### config.mk
export PLATFORM = asap7
export DESIGN_NAME = hazard_ctrl
export DESIGN_NICKNAME = d
export VERILOG_FILES = /design/src/rtl/hazard_ctrl_pkg.sv /design/src/rtl/hazard_detect.sv /design/src/rtl/hazard_ctrl.sv
export SDC_FILE = /design/constraint.sdc
export NUM_CORES = 1
export LEC_CHECK = 0
export ABC_CLOCK_PERIOD_IN_PS = 500
export BUFFER_PORTS_ARGS = -buffer_cell BUFx2_ASAP7_75t_R
export CORE_MARGIN = 1
export CORE_UTILIZATION = 36
export CORNER = WC
export DETAILED_ROUTE_END_ITERATION = 6
export PLACE_DENSITY_LB_ADDON = 0.15
export SLEW_MARGIN = 20
export SYNTH_ARGS = -nofsm -noshare
export SYNTH_HDL_FRONTEND = slang
export SYNTH_SLANG_ARGS = --single-unit
### constraint.sdc
# times in ps, capacitances in fF
create_clock -name CLK -period 500 [get_ports CLK]
set_clock_uncertainty 5 [all_clocks]
set_input_delay 50 -clock CLK [delete_from_list [all_inputs] [get_ports CLK]]
set_output_delay 50 -clock CLK [all_outputs]
set_load 1 [all_outputs]
### src/rtl/hazard_ctrl_pkg.sv
// Shared CPU types for the pipeline hazard controller: FSM state, register index,
// and the 8-bit pipeline control patterns {pc_en, ifid_en, ifid_flush, idex_en, idex_flush, exmem_en, exmem_flush, memwb_en}.
package hazard_ctrl_pkg;

   typedef enum logic [1:0] {RUN, BUBBLE, DWAIT, HALTED} hz_state_t;
   typedef logic [4:0] regbits_t;

   localparam logic [7:0] CTL_NORM = 8'b1101_0101;
   localparam logic [7:0] CTL_BUB  = 8'b0001_1101;
   localparam logic [7:0] CTL_MISS = 8'b0111_0101;
   localparam logic [7:0] CTL_TAKE = 8'b1111_0101;
   localparam logic [7:0] CTL_RST  = 8'b0010_1010;
   localparam logic [7:0] CTL_FRZ  = 8'b0000_0000;

   // Register 0 is hardwired, so it never creates a dependency.
   function automatic logic reg_match(regbits_t rd, regbits_t rs, regbits_t rt, logic uses_rt);
      return (rd != '0) && ((rd == rs) || (uses_rt && (rd == rt)));
   endfunction

endpackage

### src/rtl/hazard_detect.sv
// Combinational register-compare logic: number of bubble cycles the instruction in ID needs.
module hazard_detect
   import hazard_ctrl_pkg::*;
(
   input  regbits_t   id_rs,
   input  regbits_t   id_rt,
   input  logic       id_uses_rt,
   input  logic       id_branch,
   input  regbits_t   ex_rd,
   input  logic       ex_RegWr,
   input  logic       ex_MemRead,
   input  regbits_t   mem_rd,
   input  logic       mem_MemRead,
   output logic [1:0] haz_cnt
);

   logic ex_hit, mem_hit;

   always_comb begin
      ex_hit  = reg_match(ex_rd, id_rs, id_rt, id_uses_rt);
      mem_hit = reg_match(mem_rd, id_rs, id_rt, id_uses_rt);
      haz_cnt = 2'd0;
      if (ex_MemRead && ex_hit)
         haz_cnt = 2'd1;
      // Branches resolve in ID, so they also wait on ALU results and on loads one stage further out.
      if (id_branch) begin
         if (ex_MemRead && ex_hit)
            haz_cnt = 2'd2;
         else if ((ex_RegWr && ex_hit) || (mem_MemRead && mem_hit))
            haz_cnt = 2'd1;
      end
   end

endmodule

### src/rtl/hazard_ctrl.sv
// Pipeline hazard controller: stalls, bubbles, flushes, data-miss freeze and halt.
// Optional HAZARD_STATS_EN adds saturating stall_cnt / flush_cnt outputs.
module hazard_ctrl
   import hazard_ctrl_pkg::*;
(
   input  logic        CLK,
   input  logic        RST,
   input  logic        ihit,
   input  logic        dreq,
   input  logic        dhit,
   input  logic        halt,
   input  regbits_t    id_rs,
   input  regbits_t    id_rt,
   input  logic        id_uses_rt,
   input  logic        id_branch,
   input  logic        id_taken,
   input  regbits_t    ex_rd,
   input  logic        ex_RegWr,
   input  logic        ex_MemRead,
   input  regbits_t    mem_rd,
   input  logic        mem_MemRead,
   output logic        pc_en,
   output logic        ifid_en,
   output logic        ifid_flush,
   output logic        idex_en,
   output logic        idex_flush,
   output logic        exmem_en,
   output logic        exmem_flush,
   output logic        memwb_en,
   output logic        halted
`ifdef HAZARD_STATS_EN
   ,
   output logic [31:0] stall_cnt,
   output logic [31:0] flush_cnt
`endif
);

   hz_state_t  state_q, state_d;
   logic [1:0] bub_cnt_q, bub_cnt_d;
   logic [1:0] haz_cnt;
   logic [7:0] ctl;
   logic       freeze, eff_bub;

   hazard_detect u_detect (
      .id_rs       (id_rs),
      .id_rt       (id_rt),
      .id_uses_rt  (id_uses_rt),
      .id_branch   (id_branch),
      .ex_rd       (ex_rd),
      .ex_RegWr    (ex_RegWr),
      .ex_MemRead  (ex_MemRead),
      .mem_rd      (mem_rd),
      .mem_MemRead (mem_MemRead),
      .haz_cnt     (haz_cnt)
   );

   // bub_cnt holds the bubbles still owed after the current one.
   always_comb begin
      state_d   = state_q;
      bub_cnt_d = bub_cnt_q;
      ctl       = CTL_NORM;
      halted    = 1'b0;
      freeze    = dreq && !dhit;
      eff_bub   = (state_q == BUBBLE) || ((state_q == DWAIT) && (bub_cnt_q != 2'd0));
      if (state_q == HALTED) begin
         ctl    = CTL_FRZ;
         halted = 1'b1;
      end else if (freeze) begin
         ctl     = CTL_FRZ;
         state_d = DWAIT;
      end else begin
         if (eff_bub) begin
            ctl       = CTL_BUB;
            bub_cnt_d = bub_cnt_q - 2'd1;
            state_d   = (bub_cnt_q == 2'd1) ? RUN : BUBBLE;
         end else if (haz_cnt != 2'd0) begin
            ctl       = CTL_BUB;
            bub_cnt_d = haz_cnt - 2'd1;
            state_d   = (haz_cnt == 2'd1) ? RUN : BUBBLE;
         end else begin
            state_d = RUN;
            if (!ihit)
               ctl = CTL_MISS;
            else if (id_taken)
               ctl = CTL_TAKE;
         end
         if (halt)
            state_d = HALTED;
      end
      if (RST) begin
         ctl    = CTL_RST;
         halted = 1'b0;
      end
      {pc_en, ifid_en, ifid_flush, idex_en, idex_flush, exmem_en, exmem_flush, memwb_en} = ctl;
   end

   always_ff @(posedge CLK) begin
      if (RST) begin
         state_q   <= RUN;
         bub_cnt_q <= 2'd0;
      end else begin
         state_q   <= state_d;
         bub_cnt_q <= bub_cnt_d;
      end
   end

`ifdef HAZARD_STATS_EN
   logic [31:0] stall_cnt_q, stall_cnt_d, flush_cnt_q, flush_cnt_d;

   // Only a taken redirect flushes IF/ID while the PC keeps advancing.
   always_comb begin
      stall_cnt_d = stall_cnt_q;
      flush_cnt_d = flush_cnt_q;
      if (!pc_en && (state_q != HALTED) && (stall_cnt_q != 32'hFFFF_FFFF))
         stall_cnt_d = stall_cnt_q + 32'd1;
      if (pc_en && ifid_flush && (flush_cnt_q != 32'hFFFF_FFFF))
         flush_cnt_d = flush_cnt_q + 32'd1;
   end

   always_ff @(posedge CLK) begin
      if (RST) begin
         stall_cnt_q <= 32'd0;
         flush_cnt_q <= 32'd0;
      end else begin
         stall_cnt_q <= stall_cnt_d;
         flush_cnt_q <= flush_cnt_d;
      end
   end

   assign stall_cnt = stall_cnt_q;
   assign flush_cnt = flush_cnt_q;
`else
   // Statistics counters are not built.
`endif

endmodule

==> results of run 1 <==
==> worst paths after layout <==
path | endpoint | cells after the start
max | idex_flush | 8
min | bub_cnt_q[1]$_SDFFE_PP0P_ | 2
max reg2reg | bub_cnt_q[0]$_SDFFE_PP0P_ | 7
min reg2reg | bub_cnt_q[1]$_SDFFE_PP0P_ | 1
==> cell type report <==
cell class,instances,area share
multi-input combinational,59,0.568
tap,36,0.0807
clock buffer,3,0.0168
sequential,4,0.0897
timing repair buffer,40,0.224
inverter,6,0.0202
==> cell usage after synthesis, drive strengths merged <==
master,count,area (sq um)
INV,6,0.262
AO33,1,0.146
NAND2,4,0.350
AND2,2,0.175
OA21,6,0.612
OR2,2,0.175
AO22,1,0.146
XOR2,9,1.50
NOR2,3,0.262
OAI21,2,0.233
DFFHQN,4,1.17
AOI221,1,0.204
NAND3,1,0.160
OR4,1,0.102
AO21,2,0.175
BUF,3,0.219
OR3,1,0.0875
AOI21,3,0.350
XNOR2,11,1.76
OR5,4,0.496
AND3,4,0.350
AND4,1,0.102
==> per-layer routing <==
layer	global-route usage	vias up	routed length (um)	part of all wire
M2	0.115	376	78	0.41
M4	0.0261	17	25	0.13
M6	0	0	0	0
M7	0	-	0	0
M1	-	327	-	-
M3	0.0854	59	71	0.37
M5	0.0250	0	16	0.083
==> cells by family (layout without fill, tap and decap cells) <==
group,count (synthesis),after routing
AOI/OAI and AO/OA,16,16
xor gates and xnor gates,20,20
buffers and inverters,9,49
DFF,4,4
and+or+nand+nor,23,23
==> power groups by stage <==
stage | clock network, mW | registers (mW) | logic, mW
after floorplan | 0 | 0.00913 | 0.0129
after global placement | 0 | 0.00918 | 0.0199
after detailed placement | 0 | 0.00918 | 0.0200
after CTS | 0.00746 | 0.00902 | 0.0200
after global routing | 0.00794 | 0.00906 | 0.0209
final | 0.00742 | 0.00901 | 0.0198
==> per-stage QoR <==
| step | hold WS (ps) | utilization | power, mW | cells |
|---|---|---|---|---|
| 2_1_floorplan | 41.5 | - | 0.0220 | 72 |
| 3_3_place_gp | 89.8 | 0.530 | 0.0291 | 145 |
| 3_5_place_dp | 89.0 | 0.530 | 0.0291 | 145 |
| 4_1_cts | 35.9 | 0.539 | 0.0365 | 148 |
| 5_1_grt | 37.1 | 0.539 | 0.0379 | 148 |
| 6_report | 36.0 | 0.539 | 0.0363 | 148 |
==> critical path, delay by kind of cell (launching register included) <==
kind | cells | cell delay [ps]
AOI/OAI and AO/OA | 3 | 120
buffers and inverters | 1 | 30
and+or+nand+nor | 4 | 127
DFF | 1 | 93
==> flip-flops by register name, summed over array words and instances (netlist names) <==
register   cells
state_q        2
bub_cnt_q      2
==> run summary, run 1 <==
The later pin in the worst-skew pair is clocked with a latency of approximately 49 ps. The number of gates given a new drive strength after cts came out at 0. The area inside the core boundary is 24.1 sq um. The count of nets left with antenna violations once routing finished came out at 0.

The type of the worst min-delay path is primary input to register. The start point of the worst hold path is RST. Routability-driven placement finished with a final weighted congestion of 0.476. The synthesis-to-layout area growth is 43.9%. The number of remaining DRC errors is 0. The switching power of the nets is 0.0113 mW.

The parity-gate share of the synthesized area counting xor and xnor cells is 0.361. After clock tree synthesis, the clock-pin slew on the worst setup and hold paths is 14 ps. After layout, the minimum clock period comes to 476 ps. Buffers inserted during clock tree synthesis total 3. Detailed placement ended at an HPWL of 185 um. For this run, the total global-route usage over all layers was measured as 0.0505.

The leakage power is 139 nW. The maximum number of pins on one net before global-route repair is 9. The cell area after layout is 13.0 sq um. The count of synthesis-stage warnings from yosys came out at 1. Traced cell by cell, the critical path runs through NAND2x1 > AND3x1 > AOI21x1 > OA21x2 > OA21x2 > NOR2x1 > OR2x2 > BUFx2. The largest individual stage delay along the critical path comes from the cell DFFHQNx1. Wires add up to ~190 um. The final period utilization came out at 0.953. The number of buffers added for setup after CTS came out at 0.

The total number of nets in the final design is 146. The average size of a mapped cell is roughly 0.13 sq um. The switching portion of total power is 0.311. Cell internal power was estimated by the tool at about 0.025 mW. The synthesized area came out at 9.04 sq um. The worst slew margin relative to its limit came out at 0.797.

The die covers 49.1 sq um. The floorplan step set the die width to 7.01 um. The number of vias per cell came out at 5.26. The area share of fa/ha/maj cells after synthesis is 0. The synthesized netlist net count is roughly 100. The count of antenna diodes in the layout is 0.

Setup repair after global routing left no endpoint under its margin. The clock passes through at most 2 buffers. The worst slack at placement came out at 58.9 ps. The clock share of power came out at 0.205.

The final hold violation count is 0. The multi-input combinational cells in the finished layout cover a total of 7.39 sq um. The cell row count came out at 18.

The clock tree from TritonCTS is built. The synthesized netlist cell count is 72. For this run the aggregate overflow at the end of global routing stands at 0. The hold-fix buffer count after cts came out at 0. The run finished with clean final reports. The proportion of power drawn by combinational gates is 0.547. The first global-routing pass estimated 327 um of wire. The number of inserted filler cells in the final layout is 156. For the final routed database, the setup TNS stands at 0 ps. The worst register-to-register path begins at bub_cnt_q[0]$_SDFFE_PP0P_. The compound-gate portion of the synthesized area came out at 0.206. After layout, the worst setup slack is 23.6 ps. Along the worst path, the maximum fanout reaches 5.

The count of input and output buffers is 40. The y dimension of the die came out at 7.01 um. The max-slew violation total from the final report came out at 0. By area, the combinational part of the netlist is dominated by XOR/XNOR gates. The count of endpoints failing setup in the final report is 0. STA puts the critical path data required time at roughly 450 ps. The cell occurring most often along the worst timing path is OA21x2. The stage delay of the slowest cell on the critical path is 93 ps. The share of total power dissipated in sequential elements is 0.248. The register area is 1.17 sq um.

The clock net in this run drives a total of 4 sinks. The number of top-level pins came out at 41. The fmax is between 2 and 2.5 GHz. The count of vias placed by the detailed router came out at 779. Of the cells placed in the final design, the portion with a size suffix greater than 1 is 0.652. The number of unique standard cell types used by synthesis came out at 24.

Tracing the worst setup path back leads to its startpoint at bub_cnt_q[0]$_SDFFE_PP0P_. The data arrival time of the critical path is 421 ps. The most frequent standard cell in the layout excluding fill and tap cells is BUFx2. The max-capacitance violation count came out at 0.

The simple-gate area share of the yosys netlist is 0.250. STA classifies the critical path startpoint as a register. For this run, the register share of the synthesized area comes to 0.129. After synthesis the netlist holds a flip-flop and latch count of 4.

The slew of the pin with the lowest slew margin is 64.8 ps. The first detailed-routing pass ran for 2 iterations. The power per standard cell area came out at 2790 nW/um^2. After the first detailed-routing iteration, the DRC count stood at 20. The CTS root buffer is BUFx2.

The total cell area at the placement stage came out at around 13 sq um. The via count of the first global-routing pass is 859. The initial utilization of the core area, before any placement, comes to 0.374.

CTS built an H-tree with a depth of 1. In the layout the commonest cells are BUFx2, XNOR2x2, INVx1, OA21x2, XOR2x2. Across the VDD grid, the largest voltage drop is a little under 1000 uV. Across all register-to-register paths, the minimum setup slack is between 100 and 150 ps. Dividing the detail-routed wire length by the instance count gives 1.30 um. The worst setup path is of the register to output pin kind.

The capturing element type of the critical path is an output pin.
(Power assumes the default switching activity.)
==> run 2, diff against run 1 <==
--- a/config.mk
+++ b/config.mk
@@ -11,6 +11,7 @@
 export CORE_UTILIZATION = 36
 export CORNER = WC
 export DETAILED_ROUTE_END_ITERATION = 6
+export GPL_TIMING_DRIVEN = 0
 export PLACE_DENSITY_LB_ADDON = 0.15
 export SLEW_MARGIN = 20
 export SYNTH_ARGS = -nofsm -noshare
==> run summary, run 2 (synthesis results as in run 1) <==
The type of the worst min-delay path is primary input to register. The tree is rooted in a BUFx2. The highest layer touched by signal routing is M5. The routed length on M3 came out at 79 um (+11%).

The combined global-route utilization of all metal layers is 0.0495 (-0.00105). The detailed-route wire length came out at 196 um (+2.1%). The worst setup path is of the register to output pin kind. The source-to-sink clock delay at the later pin of the worst-skew pair is 50 ps (about the same).

The maximum number of pins on one net before global-route repair is 9 (unchanged). The cell row count is 18 (unchanged). The post-detailed-route count of antenna-violating nets is 0 (unchanged). Setup repair after global routing left no endpoint under its margin. The clock net sink count is 4 (unchanged).

The number of vias per cell was 5.16 (-2.0%). The clock period minus final worst setup slack is 477 ps (+0.779 ps). The multi-input combinational cell area is 7.39 sq um (unchanged). The via count of the first global-routing pass is 827 (-3.7%). The fraction of layout cells with a size suffix above 1 came to 0.661 (+0.00908). TritonCTS built the clock tree.

The number of remaining DRC errors came out at 0 (unchanged). The last weighted congestion value of the routability-driven placer is 0.478 (+0.50%). The half-perimeter wire length of the detailed placement result is 184 um (-0.49%). The area inside the core boundary is 24.1 sq um (unchanged). The number of DRC markers in iteration 0 is 22 (+10%). The effective utilization at floorplan came out at 0.374 (unchanged). The clock slew at the register clock pins of the worst setup and hold paths is 14 ps (about the same). The final core utilization came out at 0.548 (+0.00906). The internal cell power came to 0.0252 mW (+1.3%). The M2 wire length is 78 um (unchanged).

The switching power of the nets is 0.0115 mW (+1.6%). The total number of nets in the final design came to 149 (+2.1%). The clock buffer count from CTS came out at 3 (unchanged). The worst hold-check slack came to 33.5 ps (-2.58 ps). The required time at the worst-slack endpoint came out at 445 ps (about the same). The switching portion of total power came out at 0.312 (+0.000705).

The slew of the pin with the lowest slew margin was 65.4 ps (+0.567 ps). The part of the total power dissipated in sequential elements came out at 0.246 (-0.002). The launching element type of the critical path is a register.

The hold-fix buffer count after cts came to 0 (unchanged). The data arrival time of the critical path is 422 ps (about the same). The number of inserted filler cells in the final layout is 138 (-12%).

The count of input and output buffers is 40 (unchanged). The library cell used most frequently in the layout, excluding fill and tap cells, is BUFx2. The number of gates given a new drive strength after cts was 0 (unchanged). The final hold violation count was 0 (unchanged). The leakage power is 142 nW (+2.3%). The flow ran to the end, and the final reports show no timing, DRC or antenna violations. The floorplan die width is 7.01 um (unchanged). STA classifies the critical path endpoint as an output pin.

The synthesis-to-layout area growth came out at 46.3%. The global-route wire length before repair came out at 316 um (-3.4%). The sum of M4 wire segment lengths after detailed routing is 24 um (-4.0%).

The power per standard cell area came to 2780 nW/um^2 (-0.31%). The max-slew violation total from the final report came out at 0 (unchanged). The fmax came out at 2.10 GHz (-0.16%). Leaving out fill and tap cells, the most frequent cells in the layout are BUFx2, XNOR2x2, INVx1, OA21x2, XOR2x2. In the final layout, the registers with the most flip-flops are bub_cnt_q: 2 flops, state_q: 2 flops. The proportion of power drawn by combinational gates came out at 0.550 (+0.003). The clock share of power came out at 0.204 (about the same).

The worst slew margin relative to its limit is 0.796 (-0.00177). The register area is 1.17 sq um (unchanged). The final-layout setup total negative slack came out at 0 ps (unchanged). The wire length per cell after detailed routing is 1.30 um (about the same). The die outline area is 49.1 sq um (unchanged). The count of endpoints failing setup in the final report is 0 (unchanged).

The total global routing overflow is 0 (unchanged). The worst ir drop on vdd came out at 953 uV (-3.1%). The count of vias placed by the detailed router is 779 (unchanged). The max-capacitance violation count is 0 (unchanged). The highest net fanout along the worst path came out at 5 (unchanged).

The y dimension of the die is 7.01 um (unchanged). The number of buffers added for setup after CTS is 0 (unchanged). The worst setup slack for register-to-register paths was 113 ps (+2 ps). The number of top-level pins was 41 (unchanged). The detailed-router iteration count before antenna repair is 2 (unchanged). The buffer levels on the longest clock path was 2 (unchanged). The depth of the CTS H-tree was 1 (unchanged). The final period utilization is 0.954 (+0.00156). The count of antenna diodes in the layout is 0 (unchanged).
-- run 2: changes by cell type in the layout (fill, tap and decap cells not counted), sizes merged --
cell,delta
BUF,+3
-- run 2: final timing paths --
path / start / endpoint / cells after the start
setup reg to reg: bub_cnt_q[0]$_SDFFE_PP0P_ / bub_cnt_q[0]$_SDFFE_PP0P_ / 7
setup / recovery: bub_cnt_q[0]$_SDFFE_PP0P_ / idex_flush / 8
hold / removal: RST / bub_cnt_q[1]$_SDFFE_PP0P_ / 2
hold reg to reg: bub_cnt_q[1]$_SDFFE_PP0P_ / bub_cnt_q[1]$_SDFFE_PP0P_ / 1
-- run 2: power groups by stage --
stage	combinational [mW]	sequential [mW]	clock (mW)
CTS	0.0205	0.00904	0.00758
detailed placement	0.0204	0.00920	0
global placement	0.0203	0.00917	0
global route	0.0213	0.00909	0.00793
floorplan	0.0129	0.00913	0
finish	0.0202	0.00904	0.00750
-- run 2: through the flow --
step | worst slack (ps) | instance area [sq um] | total power, mW | instances
after global placement | 58.6 | 13.0 | 0.0295 | 148
after floorplan | 123 | 9.04 | 0.0220 | 72
final | 22.8 | 13.2 | 0.0368 | 151
after CTS | 19.4 | 13.2 | 0.0371 | 151
after detailed placement | 57.2 | 13.0 | 0.0296 | 148
after global routing | 7.64 | 13.2 | 0.0383 | 151
-- run 2: worst max-delay path: stages, from the launching register on --
cell and delay (ps):
DFFHQNx1 94, NAND2x1 25, AND3x1 32, AOI21x1 38, OA21x2 42, OA21x2 41, NOR2x1 29, OR2x2 41
BUFx2 30
-- run 2: cell type report --
type,instances,area share
multi-input cells,59,0.559
repair buffers,40,0.221
flip-flops and latches,4,0.0882
well taps,36,0.0794
inverters,6,0.0198
clock buffers,3,0.0165
plain buffers,3,0.0165
-- run 2: per-layer routing --
layer,vias to the layer above,track usage
M1,333,-
M2,373,0.116
M3,56,0.0809
M4,17,0.0295
M5,0,0.0198
M6,0,0
M7,-,0
==> run 3, diff against run 2 <==
--- a/config.mk
+++ b/config.mk
@@ -8,7 +8,7 @@
 export ABC_CLOCK_PERIOD_IN_PS = 500
 export BUFFER_PORTS_ARGS = -buffer_cell BUFx2_ASAP7_75t_R
 export CORE_MARGIN = 1
-export CORE_UTILIZATION = 36
+export CORE_UTILIZATION = 45
 export CORNER = WC
 export DETAILED_ROUTE_END_ITERATION = 6
 export GPL_TIMING_DRIVEN = 0
==> run summary, run 3 (synthesis results as in run 1) <==
The fmax is 2.11 GHz (+0.45%). The total number of nets in the final design came out at 150 (+0.67%). The maximum number of pins on one net before global-route repair is 9 (unchanged). The startpoint identified for the worst register-to-register timing path is bub_cnt_q[1]$_SDFFE_PP0P_. The slew of the pin with the lowest slew margin came out at 64.7 ps (-0.652 ps). The count of endpoints failing setup in the final report came out at 0 (unchanged). The final core utilization came to 0.689 (+0.141). The max-slew violation total from the final report was 0 (unchanged). The die outline area is 42.0 sq um (-15%). TritonCTS built the clock tree. The count of vias placed by the detailed router is 832 (+6.8%). The final hold violation count is 0 (unchanged). The detailed-router iteration count before antenna repair came to 3 (+1). The combined global-route utilization of all metal layers came out at 0.0627 (+0.0132).

The worst hold path belongs to the class primary input to register. The worst setup slack for register-to-register paths was 111 ps (about the same). The detailed-route wire length is 200 um (+2.0%). The area inside the core boundary is 19.1 sq um (-21%).

The cell area after layout is 13.2 sq um (-0.33%). The effective utilization at floorplan came to 0.473 (+0.0982). The y dimension of the die is 6.48 um (-7.5%). The top cell types in the final layout, fill and taps aside, are BUFx2, XNOR2x2, INVx1, OA21x2, XOR2x2. The cell count of the worst reg-to-reg path is 7 (unchanged). The final period utilization was 0.950 (-0.00428). The cell row count is 16 (-2). The depth of the CTS H-tree was 1 (unchanged). The source-to-sink clock delay at the later pin of the worst-skew pair came out at 51 ps (about the same). The required time at the worst-slack endpoint came out at 445 ps (about the same).

The clock net sink count came out at 4 (unchanged). The synthesis-to-layout area growth is 45.8%. The count of antenna diodes in the layout is 0 (unchanged). The largest registers in the layout are bub_cnt_q: 2 flops, state_q: 2 flops. The M2 wire length is 75 um (-3.8%). The number of DRC markers in iteration 0 came out at 1 (-95%). The worst slew margin relative to its limit was 0.798 (+0.00204).

The total chip power is 0.0371 mW (+0.89%). The worst hold path begins at halt. The number of remaining DRC errors came out at 0 (unchanged). The worst ir drop on vdd came out at 960 uV (+0.80%). The global-route wire length before repair came out at 335 um (+6.0%).

The flow ran to the end, and the final reports show no timing, DRC or antenna violations. The via count of the first global-routing pass is 836 (+1.1%). The worst register-to-register path ends at bub_cnt_q[0]$_SDFFE_PP0P_.

Setup repair after global routing left no endpoint under its margin. The fraction of layout cells with a size suffix above 1 was 0.664 (+0.00292). The worst hold path terminates at state_q[1]$_SDFFE_PP0N_.

The worst setup path is of the register to output pin kind. The count of input and output buffers is 40 (unchanged). The number of gates given a new drive strength after cts came out at 0 (unchanged). The count of cells along the worst hold path came out at 2 (unchanged).

The highest net fanout along the worst path came out at 5 (unchanged). The routed length on M3 is 80 um (+1.3%). The number of vias per cell came out at 5.62 (+9.0%). The leakage power came out at 144 nW (+1.0%). The total cell area at the placement stage is 12.9 sq um (-0.90%).

The power per standard cell area is 2810 nW/um^2 (+1.2%). The post-detailed-route count of antenna-violating nets came out at 0 (unchanged). The CTS root buffer is BUFx2.

The final-layout setup total negative slack came to 0 ps (unchanged). The data arrival time of the critical path is 420 ps (-2 ps). The clock period minus final worst setup slack is 475 ps (-2.14 ps).

The instance count after placement with tap cells included is 144 (-2.7%). The most frequent standard cell in the layout excluding fill and tap cells is BUFx2. The buffer levels on the longest clock path is 2 (unchanged).

The wire length per cell after detailed routing is 1.35 um (+4.1%). The clock slew at the register clock pins of the worst setup and hold paths came out at 15 ps (about the same). The clock buffer count from CTS is 3 (unchanged). The hold-fix buffer count after cts came out at 0 (unchanged). The half-perimeter wire length of the detailed placement result is 187 um (+1.6%). STA classifies the critical path endpoint as an output pin.

The sum of M4 wire segment lengths after detailed routing came out at 29 um (+21%). The max-capacitance violation count is 0 (unchanged). The launching element type of the critical path is a register. The number of top-level pins is 41 (unchanged).

The total global routing overflow came to 0 (unchanged). The floorplan die width came out at 6.48 um (-7.5%). The last weighted congestion value of the routability-driven placer was 0.472 (-1.3%). The non-filler instance count after layout came out at 148 (-2.0%).
[run 3: layout make-up]
type	instances	area, sq um
Multi-Input combinational cell	59	7.39
Fill cell	123	5.95
Buffer	3	0.219
Clock buffer	3	0.219
Sequential cell	4	1.17
Inverter	6	0.262
Tap cell	32	0.933
Timing Repair Buffer	41	2.99
[run 3: worst max-delay path by stage]
| stage | start | endpoint | slack, ps | depth (start not counted) |
|---|---|---|---|---|
| 3_3_place_gp | ex_rd[0] | idex_flush | 58 | 9 |
| 5_1_grt | bub_cnt_q[1]$_SDFFE_PP0P_ | idex_flush | 5 | 8 |
| 4_1_cts | bub_cnt_q[0]$_SDFFE_PP0P_ | idex_flush | 18 | 8 |
| 6_report | bub_cnt_q[0]$_SDFFE_PP0P_ | idex_flush | 25 | 8 |
| 2_1_floorplan | bub_cnt_q[0]$_SDFFE_PP0P_ | bub_cnt_q[0]$_SDFFE_PP0P_ | 123 | 7 |
| 3_5_place_dp | id_rs[2] | idex_flush | 57 | 9 |
[run 3: repair_timing]
action                                 4_1_cts  5_1_grt
endpoints found under the hold margin        0        0
setup buffers                                0        1
setup endpoints to repair                    0        1
[run 3: worst max-delay path: stages (launching register included)]
cell      delay (ps)
DFFHQNx1          89
NAND2x1           24
AND3x1            32
AOI21x1           38
OA21x2            42
OA21x2            41
NOR2x1            30
OR2x2             43
BUFx2             30
[run 3: per-layer routing]
layer / up-vias / global-route usage / share of wire
M7: - / 0 / 0
M1: 334 / - / -
M2: 402 / 0.146 / 0.38
M6: 0 / 0 / 0
M3: 77 / 0.104 / 0.40
M5: 0 / 0.0287 / 0.070
M4: 19 / 0.0320 / 0.15
[run 3: power by group]
group          leakage, nW  internal, mW  switching (mW)  total (mW)
logic                  130        0.0120         0.00826      0.0204
registers             11.0       0.00849        0.000509     0.00901
clock network         2.83       0.00469         0.00295     0.00765
total                  144        0.0252          0.0117      0.0371
[run 3: per-stage QoR]
step	setup slack (ps)	hold WS (ps)
5_1_grt	5.45	32.8
2_1_floorplan	123	41.5
3_5_place_dp	56.5	90.2
3_3_place_gp	58.5	88.4
6_report	25.0	34.7
4_1_cts	17.5	35.1
